--- src/rtl/pong_pkg.sv ---
// pong_pkg: shared state encoding, sound cue codes, winner codes and score helper for the pong match controller.
package pong_pkg;
    typedef enum logic [2:0] {
        ST_IDLE  = 3'd0,
        ST_SERVE = 3'd1,
        ST_PLAY  = 3'd2,
        ST_POINT = 3'd3,
        ST_OVER  = 3'd4
    } state_e;
    localparam logic [1:0] SND_NONE    = 2'b00;
    localparam logic [1:0] SND_POINT   = 2'b01;
    localparam logic [1:0] SND_OVER    = 2'b10;
    localparam logic [1:0] SND_SERVE   = 2'b11;
    localparam logic [1:0] WINNER_NONE = 2'b00;
    localparam logic [1:0] WINNER_P0   = 2'b01;
    localparam logic [1:0] WINNER_P1   = 2'b10;
    localparam int DEF_WIN_SCORE = 9;
    function automatic logic [3:0] sat_inc(input logic [3:0] s, input logic [3:0] lim);
        return (s < lim) ? s + 4'd1 : s;
    endfunction
endpackage

--- src/rtl/pong_match_ctrl_if.sv ---
// pong_match_ctrl_if: game-event inputs and match outputs of the pong match controller.
//   master: drives frame_tick/start_btn/goal_left/goal_right, observes the match outputs
//   slave : the controller (consumes events, drives ball_hold/ball_center/serve_dir/scores/winner/snd_req/autopilot)
interface pong_match_ctrl_if;
    logic       frame_tick;
    logic       start_btn;
    logic       goal_left;
    logic       goal_right;
    logic       ball_hold;
    logic       ball_center;
    logic       serve_dir;
    logic [3:0] score0_bcd;
    logic [3:0] score1_bcd;
    logic [1:0] winner;
    logic [1:0] snd_req;
    logic       autopilot;
    modport master (
        output frame_tick, start_btn, goal_left, goal_right,
        input  ball_hold, ball_center, serve_dir, score0_bcd, score1_bcd, winner, snd_req, autopilot
    );
    modport slave (
        input  frame_tick, start_btn, goal_left, goal_right,
        output ball_hold, ball_center, serve_dir, score0_bcd, score1_bcd, winner, snd_req, autopilot
    );
endinterface

--- src/rtl/pong_frame_timer.sv ---
// pong_frame_timer: counts frame ticks since the last clear; done flags the tick that reaches limit.
//   clk, reset : clock, async active-high reset
//   clr        : restart count from zero (wins over tick)
//   tick       : frame_tick enable
//   limit      : terminal tick number (>=1)
//   done       : combinational, high on the limit-th tick
module pong_frame_timer #(
    parameter int W = 8
) (
    input  logic         clk,
    input  logic         reset,
    input  logic         clr,
    input  logic         tick,
    input  logic [W-1:0] limit,
    output logic         done
);
    logic [W-1:0] cnt_q;
    always_ff @(posedge clk or posedge reset) begin
        if (reset)     cnt_q <= '0;
        else if (clr)  cnt_q <= '0;
        else if (tick) cnt_q <= cnt_q + 1'b1;
    end
    assign done = tick && (cnt_q == limit - 1'b1);
endmodule

--- src/rtl/pong_match_ctrl.sv ---
// pong_match_ctrl: pong match sequencer - scores, serve timing, ball hold/re-centre, game-over, sound cues.
//   clk, reset : 25 MHz pixel clock, async active-high reset
//   bus        : pong_match_ctrl_if.slave (frame/goal/start events in, registered match outputs)
//   Optional PONG_ATTRACT_MODE_EN: ball runs under autopilot as a demo in IDLE/OVER.
module pong_match_ctrl
    import pong_pkg::*;
#(
    parameter int WIN_SCORE          = DEF_WIN_SCORE,
    parameter int SERVE_DELAY_FRAMES = 60,
    parameter int POINT_DELAY_FRAMES = 30,
    parameter int FRAME_CNT_W        = 8
) (
    input  logic              clk,
    input  logic              reset,
    pong_match_ctrl_if.slave  bus
);
    localparam logic [3:0]             WIN       = 4'(WIN_SCORE);
    localparam logic [FRAME_CNT_W-1:0] SERVE_LIM = FRAME_CNT_W'(SERVE_DELAY_FRAMES);
    localparam logic [FRAME_CNT_W-1:0] POINT_LIM = FRAME_CNT_W'(POINT_DELAY_FRAMES);
    state_e     state_q, state_d;
    logic [3:0] score0_q, score0_d, score1_q, score1_d;
    logic [1:0] winner_q, winner_d, snd_q, snd_d;
    logic       dir_q, dir_d, center_q, center_d, hold_q, hold_d, auto_q, auto_d, start_q;
    logic       start_edge, goal, done;
    assign start_edge = bus.start_btn & ~start_q;
    assign goal       = bus.frame_tick & (bus.goal_left | bus.goal_right);
    // A restart from SERVE stays in SERVE, so the timer must also clear on a start edge.
    pong_frame_timer #(.W(FRAME_CNT_W)) u_timer (
        .clk   (clk),
        .reset (reset),
        .clr   (start_edge || state_d != state_q),
        .tick  (bus.frame_tick),
        .limit (state_q == ST_SERVE ? SERVE_LIM : POINT_LIM),
        .done  (done)
    );
    always_comb begin
        state_d  = state_q;
        score0_d = score0_q;
        score1_d = score1_q;
        dir_d    = dir_q;
        winner_d = winner_q;
        snd_d    = SND_NONE;
        center_d = 1'b0;
        if (start_edge) begin
            state_d  = ST_SERVE;
            score0_d = 4'd0;
            score1_d = 4'd0;
            winner_d = WINNER_NONE;
            center_d = 1'b1;
            dir_d    = 1'b0;
        end else begin
            case (state_q)
                ST_SERVE: if (done) begin
                    state_d = ST_PLAY;
                    snd_d   = SND_SERVE;
                end
                ST_PLAY: if (goal) begin
                    state_d = ST_POINT;
                    snd_d   = SND_POINT;
                    if (bus.goal_left && bus.goal_right) dir_d = ~dir_q;
                    else if (bus.goal_left) begin
                        score0_d = sat_inc(score0_q, WIN);
                        dir_d    = 1'b0;
                    end else begin
                        score1_d = sat_inc(score1_q, WIN);
                        dir_d    = 1'b1;
                    end
                end
                ST_POINT: if (done) begin
                    if (score0_q == WIN || score1_q == WIN) begin
                        state_d  = ST_OVER;
                        winner_d = (score0_q == WIN) ? WINNER_P0 : WINNER_P1;
                        snd_d    = SND_OVER;
                    end else begin
                        state_d  = ST_SERVE;
                        center_d = 1'b1;
                    end
                end
`ifdef PONG_ATTRACT_MODE_EN
                ST_IDLE, ST_OVER: center_d = goal;
`endif
                default: ;
            endcase
        end
`ifdef PONG_ATTRACT_MODE_EN
        auto_d = (state_d == ST_IDLE) || (state_d == ST_OVER);
        hold_d = (state_d != ST_PLAY) && !auto_d;
`else
        auto_d = 1'b0;
        hold_d = state_d != ST_PLAY;
`endif
    end
    always_ff @(posedge clk or posedge reset) begin
        if (reset) begin
            state_q  <= ST_IDLE;
            score0_q <= 4'd0;
            score1_q <= 4'd0;
            winner_q <= WINNER_NONE;
            snd_q    <= SND_NONE;
            dir_q    <= 1'b0;
            center_q <= 1'b0;
            hold_q   <= 1'b1;
            auto_q   <= 1'b0;
            start_q  <= 1'b0;
        end else begin
            state_q  <= state_d;
            score0_q <= score0_d;
            score1_q <= score1_d;
            winner_q <= winner_d;
            snd_q    <= snd_d;
            dir_q    <= dir_d;
            center_q <= center_d;
            hold_q   <= hold_d;
            auto_q   <= auto_d;
            start_q  <= bus.start_btn;
        end
    end
    assign bus.ball_hold   = hold_q;
    assign bus.ball_center = center_q;
    assign bus.serve_dir   = dir_q;
    assign bus.score0_bcd  = score0_q;
    assign bus.score1_bcd  = score1_q;
    assign bus.winner      = winner_q;
    assign bus.snd_req     = snd_q;
    assign bus.autopilot   = auto_q;
endmodule
--- src/flat_wrapper.sv ---
// flat-port wrapper written by rule: the top's interface ports become plain ports
module pong_match_ctrl_flat import pong_pkg::*;
#(
    parameter int WIN_SCORE          = DEF_WIN_SCORE,
    parameter int SERVE_DELAY_FRAMES = 60,
    parameter int POINT_DELAY_FRAMES = 30,
    parameter int FRAME_CNT_W        = 8
)
  (clk, reset, bus_frame_tick, bus_start_btn, bus_goal_left, bus_goal_right, bus_ball_hold, bus_ball_center, bus_serve_dir, bus_score0_bcd, bus_score1_bcd, bus_winner, bus_snd_req, bus_autopilot);
  pong_match_ctrl_if bus_i ();
  input  logic clk;
  input  logic reset;
  input wire logic [$bits(bus_i.frame_tick)-1:0] bus_frame_tick;
  input wire logic [$bits(bus_i.start_btn)-1:0] bus_start_btn;
  input wire logic [$bits(bus_i.goal_left)-1:0] bus_goal_left;
  input wire logic [$bits(bus_i.goal_right)-1:0] bus_goal_right;
  output wire logic [$bits(bus_i.ball_hold)-1:0] bus_ball_hold;
  output wire logic [$bits(bus_i.ball_center)-1:0] bus_ball_center;
  output wire logic [$bits(bus_i.serve_dir)-1:0] bus_serve_dir;
  output wire logic [$bits(bus_i.score0_bcd)-1:0] bus_score0_bcd;
  output wire logic [$bits(bus_i.score1_bcd)-1:0] bus_score1_bcd;
  output wire logic [$bits(bus_i.winner)-1:0] bus_winner;
  output wire logic [$bits(bus_i.snd_req)-1:0] bus_snd_req;
  output wire logic [$bits(bus_i.autopilot)-1:0] bus_autopilot;
  assign bus_i.frame_tick = bus_frame_tick;
  assign bus_i.start_btn = bus_start_btn;
  assign bus_i.goal_left = bus_goal_left;
  assign bus_i.goal_right = bus_goal_right;
  assign bus_ball_hold = bus_i.ball_hold;
  assign bus_ball_center = bus_i.ball_center;
  assign bus_serve_dir = bus_i.serve_dir;
  assign bus_score0_bcd = bus_i.score0_bcd;
  assign bus_score1_bcd = bus_i.score1_bcd;
  assign bus_winner = bus_i.winner;
  assign bus_snd_req = bus_i.snd_req;
  assign bus_autopilot = bus_i.autopilot;
  pong_match_ctrl #(.WIN_SCORE(WIN_SCORE), .SERVE_DELAY_FRAMES(SERVE_DELAY_FRAMES), .POINT_DELAY_FRAMES(POINT_DELAY_FRAMES), .FRAME_CNT_W(FRAME_CNT_W)) u_core (.clk(clk), .reset(reset), .bus(bus_i));
endmodule
--- config.mk ---
export PLATFORM = ihp-sg13g2
export DESIGN_NAME = pong_match_ctrl_flat
export DESIGN_NICKNAME = d
export VERILOG_FILES = /design/src/rtl/pong_pkg.sv /design/src/rtl/pong_match_ctrl_if.sv /design/src/rtl/pong_frame_timer.sv /design/src/rtl/pong_match_ctrl.sv /design/src/flat_wrapper.sv
export SDC_FILE = /design/constraint.sdc
export NUM_CORES = 1
export LEC_CHECK = 0
export ABC_AREA = 1
export BUFFER_PORTS_ARGS = -buffer_cell sg13g2_buf_4
export CORE_MARGIN = 22
export CORE_UTILIZATION = 45
export CTS_CLUSTER_DIAMETER = 30
export CTS_CLUSTER_SIZE = 5
export DETAILED_ROUTE_END_ITERATION = 12
export PLACE_DENSITY = 0.78
export SLEW_MARGIN = 25
export SYNTH_ARGS = -nofsm -noshare
export SYNTH_HDL_FRONTEND = slang
export SYNTH_HIERARCHICAL = 1
export SYNTH_SLANG_ARGS = --single-unit
export TNS_END_PERCENT = 20
--- constraint.sdc ---
create_clock -name clk -period 2.1 [get_ports clk]
set_clock_uncertainty 0.15 [all_clocks]
set_input_delay 0.42 -clock clk [delete_from_list [all_inputs] [get_ports clk]]
set_output_delay 0.42 -clock clk [all_outputs]
set_load 0.1 [all_outputs]
======== Yosys cells after proc, flatten, opt, wreduce, memory -nomap -nowiden ========
Cells that the tools add are included.
storage, ports and cells
  bits in registers ....................... 27
  output and inout bits ................... 16
operators by class
  mux-type cells .......................... 41
  bitwise logic cells ..................... 5
  equality and inequality tests ........... 10
  $lt $le $gt $ge ......................... 2
  reductions and logical operators ........ 17
  add/sub/neg operators ................... 4
operators with widths
  operator                                                count
  two-way mux 4 bit                                       12
  two-way mux 2 bit                                       9
  nonzero test 2 bit                                      9
  two-way mux 8 bit                                       2
  two-way mux 3 bit                                       5
  two-way mux 1 bit                                       10
  AND reduction 5 bit                                     2
  one-hot mux 3 bit (3 select lines)                      1
  adder 4 x 1 -> 4 bit (second input constant)            2
  adder 8 x 1 -> 8 bit (second input constant)            1
  equality test 4 bit (second input constant)             2
  equality test 8 bit                                     1
  < comparator 4 bit (second input constant)              2
  subtractor 8 x 1 -> 8 bit (second input constant)       1
  equality test 3 x 2 -> 1 bit (second input constant)    2
  two-way mux 6 bit                                       1
  one-hot mux 2 bit (3 select lines)                      1
  inequality test 2 x 1 -> 1 bit (second input constant)  2
  equality test 3 x 1 -> 1 bit (second input constant)    1
  inequality test 3 x 2 -> 1 bit (second input constant)  1
  inequality test 3 bit                                   1
  AND reduction 3 bit                                     1
  bitwise AND 1 bit                                       2
  logical AND 1 bit                                       2
  other kinds (4)                                         6

======== Logic depth before layout (Yosys ltp) ========
Gate-level depths: netlist of run 1.
  depth in word-level cells ............... 11
  depth in mapped cells ................... 25

======== Hierarchy ========
The synthesis of run 1 kept the hierarchy.
modules (own cells, without submodules)
  module            cells an instance  instances  area each (um2)  sequential area each (um2)
  pong_match_ctrl   131                1          1881.5           930.8
  pong_frame_timer  92                 1          1128.6           391.9

======== Worst setup path after synthesis of run 1 ========
No wires, ideal clock.
  kind .................................... reg-to-reg
  start ................................... reg u_core.state_q[0]
  end ..................................... reg u_core.u_timer.cnt_q[7]
  path buffers ............................ 1
  path slack .............................. -126 ps
  clock period less this slack ............ 2226 ps
  stages on the path, launching flop included .. 25
  arrival ................................. 1951 ps
  cells stage by stage .................... dfrbpq_1 inv_1 nor3_1 inv_1 nor2_2 xnor2_1 xnor2_1 nor2_1 nand2_1 nor2_2 nand2_1 nor2_1 inv_1 nor2_2 nand2_1 nand2_1 buf_8 nor2_2 nor3_2 nand2_2 nor3_2 nand2_2 inv_2 nor2_1 nor3_2
between the ends
  cells in the longest elaborated chain, start to end .. 11
RTL lines
  what                                                            line                                          text
  from (decl)                                                     pong_match_ctrl.sv:20                         state_e state_q, state_d;
  from (signal assigned)                                          pong_match_ctrl.sv:106                        state_q <= state_d;
  equality test 3 x 1 -> 1 bit (*)                                pong_match_ctrl.sv:33                         .limit (state_q == ST_SERVE ? SERVE_LIM : POINT_LIM),
  two-way mux 6 bit (*)                                           pong_match_ctrl.sv:33
  subtractor 8 x 1 -> 8 bit (*)                                   pong_frame_timer.sv:23                        assign done = tick && (cnt_q == limit - 1'b1);
  equality test 8 bit (*)                                         pong_frame_timer.sv:23
  logical AND 1 bit (*)                                           pong_frame_timer.sv:23
  via u_core.done                                                 pong_match_ctrl.sv:24                         logic start_edge, goal, done;
  two-way mux 3 bit (on tied branches)                            pong_match_ctrl.sv:69, pong_match_ctrl.sv:53
  one-hot mux 3 bit (3 select lines) (*)                          pong_match_ctrl.sv:52                         case (state_q)
  two-way mux 3 bit (*)                                           pong_match_ctrl.sv:44                         if (start_edge) begin
  inequality test 3 bit (*)                                       pong_match_ctrl.sv:31                         .clr (start_edge || state_d != state_q),
  logical OR 1 bit (*)                                            pong_match_ctrl.sv:31
  two-way mux 8 bit / nonzero test 2 bit (equally long branches)  --
  to (signal assigned)                                            pong_frame_timer.sv:21                        else if (tick) cnt_q <= cnt_q + 1'b1;
  to (decl)                                                       pong_frame_timer.sv:17                        logic [W-1:0] cnt_q;
The timed path passes the listed nets; every way through them passes the cells marked *.
A chain may end at the register's enable or synchronous reset.

======== Worst setup path in the final report of run 1 ========
Same ends and word-level chain as after synthesis.

==> results.tsv, run 1 <==
metric	value	unit
status	finished, final reports clean	
drt drc	0	
setup ws final	0.0281	ns
Ys Warns	5	
Starting Density	46.5	%
CTS clk-pin slew, worst paths	0.05	ns
initial antenna violation count	0	
Layout fillers	375	
GRT Total Usage	4.24	%
Row Count	21	
Final Cycle Share	98.7	%
CP peak stage delay	0.20	ns
syn avg cell area	13.5	µm²
Hold Path Depth	2	
Peak VDD IR	2.72	mV
Placed Instances	260	
Hold/Removal Path Class	reg2reg	
Reg area	1320	µm²
footprint of the multi-input gates	1450	µm²
P_sw	355	µW
overall routed net length	4610	µm
P_int	949	µW
sequential share of the synthesized area	43.9	%
final hold slack	0.146	ns
ant diodes	0	
Area Growth Syn to Fin	19.0	%
final core occ	55.3	%
setup violation total in the final timing report	0	
post-synth cell types	27	
Yosys reg bits	27	
Congestion Overflow GR	0	
RSZ-0062 raised after global routing	yes	
timing-limited maximum frequency	483	MHz
clk buf depth	2	
worst setup path class	reg2reg	
Die Y	126	µm
Clock Power Share	16.0	%
Die X	126	µm
first-pass GRT wire length	7690	µm
endpoints failing hold	0	
Worst setup SP type	flop	
Max Transition Viols Final	0	
logic gate share of total power	23.5	%
setup slack, reg-to-reg	0.03	ns
Max Cap Viol	0	
slew margin rel.	90.8	%
CTS tree	built	
P_leak	0.196	µW
Setup crit end kind	flop	
CTS Sinks	27	
worst-path fanout max	3	
Worst-Margin Slew	0.231	ns
IO buf count	20	
crit path cell chain	inv_4, nor3_2, inv_2, xnor2_1, inv_1, nand2_1, nand3_1, nor2_1, nand2_1, nor2_2, nand2_2, nor2_2, inv_2, nor2_2, nand2_2, nand2_2, nor2_2, nor3_2, nand2_2, nor3_2, nand2_2, inv_2, nor2_2, nor3_2	
I/O pin count	22	
routed len/inst	16.6	µm
Critical Path Source	u_core/state_q[0]	
post-route cell area	3580	µm²
Tapcell Cnt	0	
r2r endpoint	u_core/u_timer/cnt_q[7]	
PD cells	364	nW/µm²
DIE AREA	15800	µm²
worst skew pair latency	0.20	ns
routed vias	1409	
Critical Path AT	2.00	ns
First-pass DRT Iterations	4	
Detail Placement HPWL	3700	µm
Final Non-Filler Cells	277	
largest net degree at the start of global routing	9	
Hold Buf Count CTS	0	
Starting DRT DRC Count	68	
Root Buffer	buf_4	
Final GP Congestion	0.498	
layout cell share with drive strength beyond 1	22.4	%
Critical R2R Launch	u_core/state_q[0]	
Reg power frac	60.5	%
CP Data Required Time	2.03	ns
pre-CTS setup slack	0.0105	ns
Net Sw Frac	27.2	%
max-fanout violation count	0	
CTS H-tree lvls	2	
cell count after synthesis	223	
number of global-route vias before repair	1399	
synthesized area	3010	µm²
number of buffers created by CTS	5	
DP Area	3400	µm²
worst reg2reg path depth	24	
core area	6480	µm²
Main synth FF type	dfrbpq_1	
Period minus WS final	2.07	ns
Routed Antenna Nets	0	
# nets final	282	
DR vias/cell	5.09	
CP endpoint	u_core/u_timer/cnt_q[7]	
CP max-delay cell	dfrbpq_2	
how the worst min path moves through the flow:
stage,start,to
after floorplan,u_core/u_timer/cnt_q[4],u_core/u_timer/cnt_q[4]
after global placement,u_core/bus.winner[1],u_core/bus.winner[1]
after detailed placement,u_core/bus.winner[1],u_core/bus.winner[1]
after CTS,u_core/bus.winner[1],u_core/bus.winner[1]
after global routing,bus_start_btn,u_core/start_q
final,u_core/bus.winner[1],u_core/bus.winner[1]
final cells by class:
type                            count  area share, %
Multi-Input combinational cell    156           40.4
Sequential cell                    27           37.0
Timing Repair Buffer               39           11.9
Inverter                           34           5.52
Tie cell                           13           2.63
Clock buffer                        7           2.43
Clock inverter                      1          0.152
cells in the final DEF, fill, tap and decap left out, types with 4 or more instances in the layout:
master    instances
nor3_1           12
tiehi             6
inv_2             4
a21oi_1           5
nor2_1           18
tielo             7
buf_4            25
nor2_2           11
o21ai_1           8
dfrbpq_1         26
xnor2_1           6
nand3_1          15
nand2_2          10
nand2b_1          5
inv_1            30
nor3_2            5
nand2_1          47
buf_1            21
cell usage after synthesis (all sizes together), types with 2 or more instances:
cell type  number  area, µm²
nand2          57        439
inv            34        189
nor2           29        243
dfrbpq         27       1320
nor3           17        183
nand3          15        136
o21ai           8       72.6
a21oi           7       74.4
nand2b          6       59.9
xnor2           6       87.1
nor2b           5       52.6
buf             4       63.5
nand3b          2       25.4
nand4           2       21.8
sequential cells by signal, indices dropped and copies added, names as in the netlist:
register and count:
u_core/bus.snd_req 2, u_core/bus.score1_bcd 4, u_core/bus.ball_hold 1, u_core/start_q 1, u_core/bus.serve_dir 1, u_core/bus.ball_center 1, u_core/bus.winner 2, u_core/bus.score0_bcd 4
u_core/u_timer/cnt_q 8, u_core/state_q 3
kinds of logic after synthesis:
logic type,after synthesis,synth area share (%)
AND/OR/NAND/NOR,134,39.0
AO/OA/AOI/OAI,16,5.30
XOR/XNOR,6,2.89
flip-flops,27,43.9
buffers and inverters,38,8.38
other,2,0.482
power groups by stage:
stage / Sequential (µW) / Combinational (µW) / Clock, µW
2_1_floorplan: 908 / 120 / 0
4_1_cts: 789 / 305 / 215
6_report: 789 / 306 / 209
5_1_grt: 792 / 327 / 234
3_5_place_dp: 799 / 304 / 0
3_3_place_gp: 796 / 299 / 0
worst max-delay path: cells and delay by family, from the launching register on:
family / cells / cell delay [ns]
XOR/XNOR: 1 / 0.09
buffers and inverters: 5 / 0.21
flip-flops: 1 / 0.20
AND/OR/NAND/NOR: 18 / 1.31
metrics by stage:
stage | setup TNS (ns) | total power (µW)
4_1_cts | 0 | 1310
6_report | 0 | 1300
5_1_grt | -0.361 | 1350
3_5_place_dp | 0 | 1100
2_1_floorplan | -0.0114 | 1030
3_3_place_gp | 0 | 1100
per-layer routing:
metal	up-vias	part of all wire, %	wire length, µm	GRT usage (%)
Metal3	14	39	1790	6.15
Metal5	-	0	0	0
Metal4	0	1.2	57	0
Metal2	584	60	2750	11.5
Metal1	811	-	-	-
what timing repair did:
action	CTS	global route
setup buffers	0	9
pin swaps	1	11
resized for setup	0	7
endpoints found under the setup margin	1	4
Note: power is estimated with default switching activity, not from simulation.
==> run 2, diff against run 1 <==
--- a/config.mk
+++ b/config.mk
@@ -13,6 +13,7 @@
 export CTS_CLUSTER_SIZE = 5
 export DETAILED_ROUTE_END_ITERATION = 12
 export PLACE_DENSITY = 0.78
+export SETUP_SLACK_MARGIN = 0.15
 export SLEW_MARGIN = 25
 export SYNTH_ARGS = -nofsm -noshare
 export SYNTH_HDL_FRONTEND = slang
==> run 2 against run 1 <==
Against the previous run:
- non-clock buffer count increased by 9
- die area did not move
- final area is 3.4% higher
- via count is 1.6% higher
- critical endpoint unchanged
- largest cell class unchanged
==> results.tsv, run 2 (synthesis results as in run 1) <==
metric	value	unit
status	finished, final reports clean	
first-pass GRT wire length	7870	µm
Reg power frac	60.3	%
RSZ-0062 raised after global routing	yes	
I/O pin count	22	
r2r endpoint	u_core/u_timer/cnt_q[7]	
Routed Antenna Nets	0	
worst reg2reg path depth	24	
Max Transition Viols Final	0	
CP endpoint	u_core/u_timer/cnt_q[7]	
max-fanout violation count	0	
Critical Path Source	u_core/state_q[0]	
Setup crit end kind	flop	
crit path cell chain	inv_4, nor3_2, inv_2, xnor2_1, inv_1, nand2_1, nand3_1, nor2_1, nand2_1, nor2_2, nand2_2, nor2_2, inv_2, nor2_2, nand2_2, nand2_2, nor2_2, nor3_2, nand2_2, nor3_2, nand2_2, inv_2, nor2_2, nor3_2	
Hold/Removal Path Class	reg2reg	
largest net degree at the start of global routing	9	
Detail Placement HPWL	3700	µm
setup TNS	0	ns
Net Sw Frac	27.3	%
Critical Path AT	1.90	ns
P_sw	356	µW
IO buf count	20	
setup violation total in the final timing report	0	
clk buf depth	2	
Reg area	1320	µm²
ant diodes	0	
Layout fillers	367	
number of global-route vias before repair	1430	
slew margin rel.	90.8	%
P_int	950	µW
overall routed net length	4790	µm
DIE AREA	15800	µm²
GRT Total Usage	4.33	%
PD cells	353	nW/µm²
timing-limited maximum frequency	507	MHz
worst skew pair latency	0.20	ns
# nets final	291	
largest reg by FF count	u_core/u_timer/cnt_q	
Congestion Overflow GR	0	
Tapcell Cnt	0	
Largest register FFs	8	
Starting Density	46.5	%
setup slack, reg-to-reg	0.13	ns
worst-path fanout max	2	
layout cell share with drive strength beyond 1	26.9	%
worst setup path class	reg2reg	
Peak VDD IR	2.30	mV
CTS clk-pin slew, worst paths	0.05	ns
Die Y	126	µm
First-pass DRT Iterations	4	
initial antenna violation count	0	
CTS Sinks	27	
Row Count	21	
core area	6480	µm²
final core occ	57.2	%
Area Growth Syn to Fin	23.1	%
CP Data Required Time	2.03	ns
Root Buffer	buf_4	
P_leak	0.192	µW
Starting DRT DRC Count	69	
commonest non-fill, non-tap cells in the layout	nand2_1 (46), inv_1 (30), dfrbpq_1 (26)	
Critical R2R Launch	u_core/state_q[0]	
DR vias/cell	5.01	
commonest non-fill, non-tap cell in the layout	nand2_1	
drt drc	0	
Worst-Margin Slew	0.231	ns
footprint of the multi-input gates	1500	µm²
Max Cap Viol	0	
Final GP Congestion	0.498	
CP max-delay cell	dfrbpq_2	
Period minus WS final	1.97	ns
Die X	126	µm
Hold Buf Count CTS	0	
number of buffers created by CTS	5	
Final Cycle Share	93.8	%
Worst setup SP type	flop	
endpoints failing hold	0	
Clock Power Share	16.0	%
logic gate share of total power	23.7	%
CTS tree	built	
routed len/inst	16.8	µm
CTS H-tree lvls	2	
routed vias	1432	
CP peak stage delay	0.20	ns
-- run 2: per-stage QoR --
step                      setup slack [ns]  total power [µW]  cell area (µm²)  instances  hold slack (ns)
final                                0.129              1310             3710        286            0.146
after CTS                            0.128              1310             3610        280            0.151
after detailed placement            0.0105              1100             3400        260            0.139
after floorplan                    -0.0114              1030             3100        234            0.135
after global placement              0.0813              1100             3400        260            0.135
after global routing               -0.0733              1360             3710        286            0.143
-- run 2: metal layers --
layer,wire length (µm),global-route usage [%]
Metal5,0,0
Metal4,59,0
Metal3,1830,6.24
Metal2,2900,11.8
-- run 2: worst min-delay path by stage --
stage | start | end | slack (ns) | cells past startpoint
5_1_grt | bus_start_btn | u_core/start_q | 0.14 | 1
6_report | u_core/bus.winner[1] | u_core/bus.winner[1] | 0.15 | 2
4_1_cts | u_core/bus.winner[1] | u_core/bus.winner[1] | 0.15 | 2
2_1_floorplan | u_core/u_timer/cnt_q[4] | u_core/u_timer/cnt_q[4] | 0.13 | 2
3_5_place_dp | u_core/bus.winner[1] | u_core/bus.winner[1] | 0.14 | 2
3_3_place_gp | u_core/bus.winner[1] | u_core/bus.winner[1] | 0.14 | 2
-- run 2: what timing repair did --
item | in CTS | in global routing
setup buffers | 12 | 6
setup endpoints to repair | 3 | 12
pin swaps | 8 | 19
resized for setup | 7 | 15
-- run 2: cell type report --
type	instances	area share (%)
Clock inverter	1	0.147
Sequential cell	27	35.7
Timing Repair Buffer	48	13.6
Multi-Input combinational cell	156	40.3
Tie cell	13	2.55
Clock buffer	7	2.35
Inverter	34	5.34
-- run 2: worst max-delay path, delay by kind of cell, from the launching register on --
| family | cells | cell delay [ns] |
|---|---|---|
| flops | 1 | 0.20 |
| simple gates | 18 | 1.19 |
| xor+xnor | 1 | 0.09 |
| buf+inv | 5 | 0.20 |
-- run 2: power by group through the flow --
stage / Sequential [µW] / Combinational (µW) / Clock, µW
6_report: 788 / 309 / 209
5_1_grt: 792 / 331 / 234
4_1_cts: 789 / 307 / 215
3_5_place_dp: 799 / 304 / 0
3_3_place_gp: 796 / 299 / 0
2_1_floorplan: 908 / 120 / 0
==> run 3, diff against run 2 <==
--- a/config.mk
+++ b/config.mk
@@ -7,16 +7,14 @@
 export LEC_CHECK = 0
 export ABC_AREA = 1
 export BUFFER_PORTS_ARGS = -buffer_cell sg13g2_buf_4
-export CORE_MARGIN = 22
 export CORE_UTILIZATION = 45
 export CTS_CLUSTER_DIAMETER = 30
 export CTS_CLUSTER_SIZE = 5
 export DETAILED_ROUTE_END_ITERATION = 12
-export PLACE_DENSITY = 0.78
+export PLACE_DENSITY = 0.79
 export SETUP_SLACK_MARGIN = 0.15
 export SLEW_MARGIN = 25
 export SYNTH_ARGS = -nofsm -noshare
 export SYNTH_HDL_FRONTEND = slang
-export SYNTH_HIERARCHICAL = 1
 export SYNTH_SLANG_ARGS = --single-unit
 export TNS_END_PERCENT = 20
==> run 3 against run 2 <==
Against the previous run:
- die area shrank 22%
- final area shrank 20%
- sequential cell count is the same
- combinational power shrank 77%
- clock power shrank 6%
- global-route usage grew 0.70 points
- utilization shrank 2.1 points
- critical path depth shrank 16
- non-clock buffer count shrank 23
- first-iteration DRC count shrank 2.9%
- synthesized cell count shrank 19%
- sequential power shrank 8.8%
- largest power group unchanged
==> results.tsv, run 3 <==
metric	value	unit
I/O pin count	22	
CP top delay family	simple AND/OR/NAND/NOR gates	
Final GP Congestion	0.454	
Max Cap Viol	0	
ant diodes	0	
GR Metal3 Demand/Resource	7.42	%
number of global-route vias before repair	1223	
number of buffers created by CTS	5	
Critical Path AT	1.20	ns
share of the synthesized area in the top cell type	51.2	%
Starting DRT DRC Count	67	
commonest non-fill, non-tap cells in the layout	nor2_1 (30), nand2_1 (29), dfrbpq_1 (27)	
setup TNS	0	ns
Reg power frac	72.9	%
CTS H-tree lvls	2	
top-count cell post-synth	nor2_1	
CP peak stage delay	0.17	ns
Starting Density	47.7	%
synthesized area	2580	µm²
sequential share of the synthesized area	51.2	%
Simple-Gate Fraction of Synth Area	33.6	%
CP Data Required Time	2.03	ns
layout cell share with drive strength beyond 1	20.4	%
DP Area	2900	µm²
endpoints failing hold	0	
Peak VDD IR	1.74	mV
CTS Sinks	27	
final core occ	55.1	%
Post-CTS Setup Inserts	0	
# nets final	218	
routed len/inst	19.5	µm
Main synth FF type	dfrbpq_1	
Setup crit end kind	flop	
Detail Placement HPWL	3210	µm
clk buf depth	2	
mux contribution to synthesized area	0	%
First-pass DRT Iterations	4	
CTS clk-pin slew, worst paths	0.05	ns
GRT Total Usage	5.03	%
Tapcell Cnt	0	
Congestion Overflow GR	0	
status	finished, final reports clean	
slew margin rel.	90.5	%
core area	5410	µm²
Synth Net Count	187	
cell count after synthesis	181	
max-fanout violation count	0	
logic gate share of total power	7.1	%
initial antenna violation count	0	
PD cells	331	nW/µm²
grt Metal4 use	0	%
Ys Warns	1	
timing-limited maximum frequency	784	MHz
post-synth cell types	21	
Metal2 Usage GRT	13.5	%
ranking of synthesized cells by area	dfrbpq_1 (51%), nor2_1 (8.4%), nand2_1 (8.1%), inv_1 (5.3%), nand3_1 (4.6%)	
largest family of logic cells by synthesized area	simple AND/OR/NAND/NOR gates	
Post-synth top cells	nor2_1 (30), nand2_1 (29), dfrbpq_1 (27)	
Worst Path Buf+Inv	1	
CP max-delay cell	nand3_1	
first-pass GRT wire length	6960	µm
Largest register FFs	8	
Row Count	19	
DR vias/cell	5.73	
DIE AREA	12300	µm²
drt drc	0	
worst skew pair latency	0.20	ns
crit path cell chain	buf_4, nand2_2, nor3_2, nand3_1, nor2_2, nand2_2, xnor2_1, nor2_2	
Die X	111	µm
Max Transition Viols Final	0	
Period minus WS final	1.28	ns
Pwr Total	985	µW
dominant cell type by area after synthesis	dfrbpq_1	
setup violation total in the final timing report	0	
overall routed net length	4130	µm
Hold/Removal Path Class	reg2reg	
Layout fillers	323	
Net Sw Frac	16.7	%
Die Y	111	µm
worst setup path class	in2reg	
complex-gate fraction of the synthesized area	5.41	%
IO buf count	20	
CTS tree	built	
P_int	821	µW
most used routing layer	Metal2	
xor/xnor share of the synthesized area	2.25	%
Final Cycle Share	60.8	%
RSZ-0062 raised after global routing	no	
worst-path fanout max	4	
post-cts sizing count	0	
largest net degree at the start of global routing	9	
Yosys reg bits	27	
largest reg by FF count	u_core.u_timer.cnt_q	
Worst-Margin Slew	0.238	ns
Worst setup SP type	input port	
Hold Buf Count CTS	0	
Routed Antenna Nets	0	
commonest non-fill, non-tap cell in the layout	nor2_1	
Area Growth Syn to Fin	15.4	%
Clock Power Share	20.0	%
P_sw	165	µW
Root Buffer	buf_4	
routed vias	1210	
syn avg cell area	14.3	µm²
P_leak	0.161	µW
post-route cell area	2980	µm²
==> run 3: cell count changes after synthesis, sizes merged, moves of 2 or more <==
cell	delta
buf	-3
nor2	+3
nand2	-25
xnor2	-2
nand2b	-3
inv	-3
nand3	-2
nand3b	-2
==> run 3: logic make-up (layout without fill, tap and decap cells) <==
logic type	Yosys count	in the layout
buf+inv	32	62
flops	27	27
xor+xnor	4	4
simple gates	102	102
other cells	1	1
compound gates	15	15
==> run 3: per-stage QoR <==
step                      worst slack [ns]  hold WS, ns  std cells
after global routing                 0.718        0.148        211
after global placement               0.628        0.133        205
after CTS                            0.833        0.148        211
after detailed placement             0.626        0.134        205
after floorplan                      0.784        0.158        181
final                                0.824        0.144        211
==> run 3: worst paths after layout <==
| check | from | to | slack (ns) | cells after the start |
|---|---|---|---|---|
| setup / recovery | bus_frame_tick | u_core.u_timer.cnt_q[7] | 0.82 | 8 |
| min in group asynchronous | reset | u_core.state_q[1] | 0.37 | 2 |
| hold reg to reg | u_core.bus.winner[1] | u_core.bus.winner[1] | 0.14 | 2 |
| hold / removal | u_core.bus.winner[1] | u_core.bus.winner[1] | 0.14 | 2 |
| setup reg to reg | u_core.u_timer.cnt_q[1] | u_core.u_timer.cnt_q[7] | 0.85 | 7 |
| max in group asynchronous | reset | u_core.bus.score0_bcd[2] | 1.11 | 3 |
==> run 3: layout make-up <==
cell class	instances	area, µm²	area share [%]
clock inverter	1	5.44	0.183
clock buffer	5	72.6	2.43
inverter	31	180	6.03
sequential	27	1320	44.4
timing repair buffer	25	327	11.0
multi-input combinational	121	1070	35.8
tie	1	7.26	0.243
==> run 3: worst reg2reg max path, stage by stage (launching register included) <==
cell and delay (ns):
dfrbpq_1 0.25, inv_2 0.07, nor3_2 0.16, nand3_1 0.17, nor2_2 0.12, nand2_2 0.06, xnor2_1 0.11, nor2_2 0.05
==> run 3: power by group through the flow <==
stage / Clock (µW) / Sequential (µW) / Combinational, µW
3_5_place_dp: 0 / 728 / 70.0
2_1_floorplan: 0 / 739 / 36.5
5_1_grt: 220 / 719 / 77.1
4_1_cts: 204 / 718 / 70.3
6_report: 197 / 719 / 69.8
3_3_place_gp: 0 / 728 / 69.6
==> run 3: per-layer routing <==
| layer | share of wire (%) | wire length (µm) | vias up |
|---|---|---|---|
| Metal2 | 55 | 2260 | 535 |
| Metal5 | 0 | 0 | - |
| Metal4 | 2.3 | 94 | 0 |
| Metal3 | 43 | 1770 | 27 |
| Metal1 | - | - | 648 |
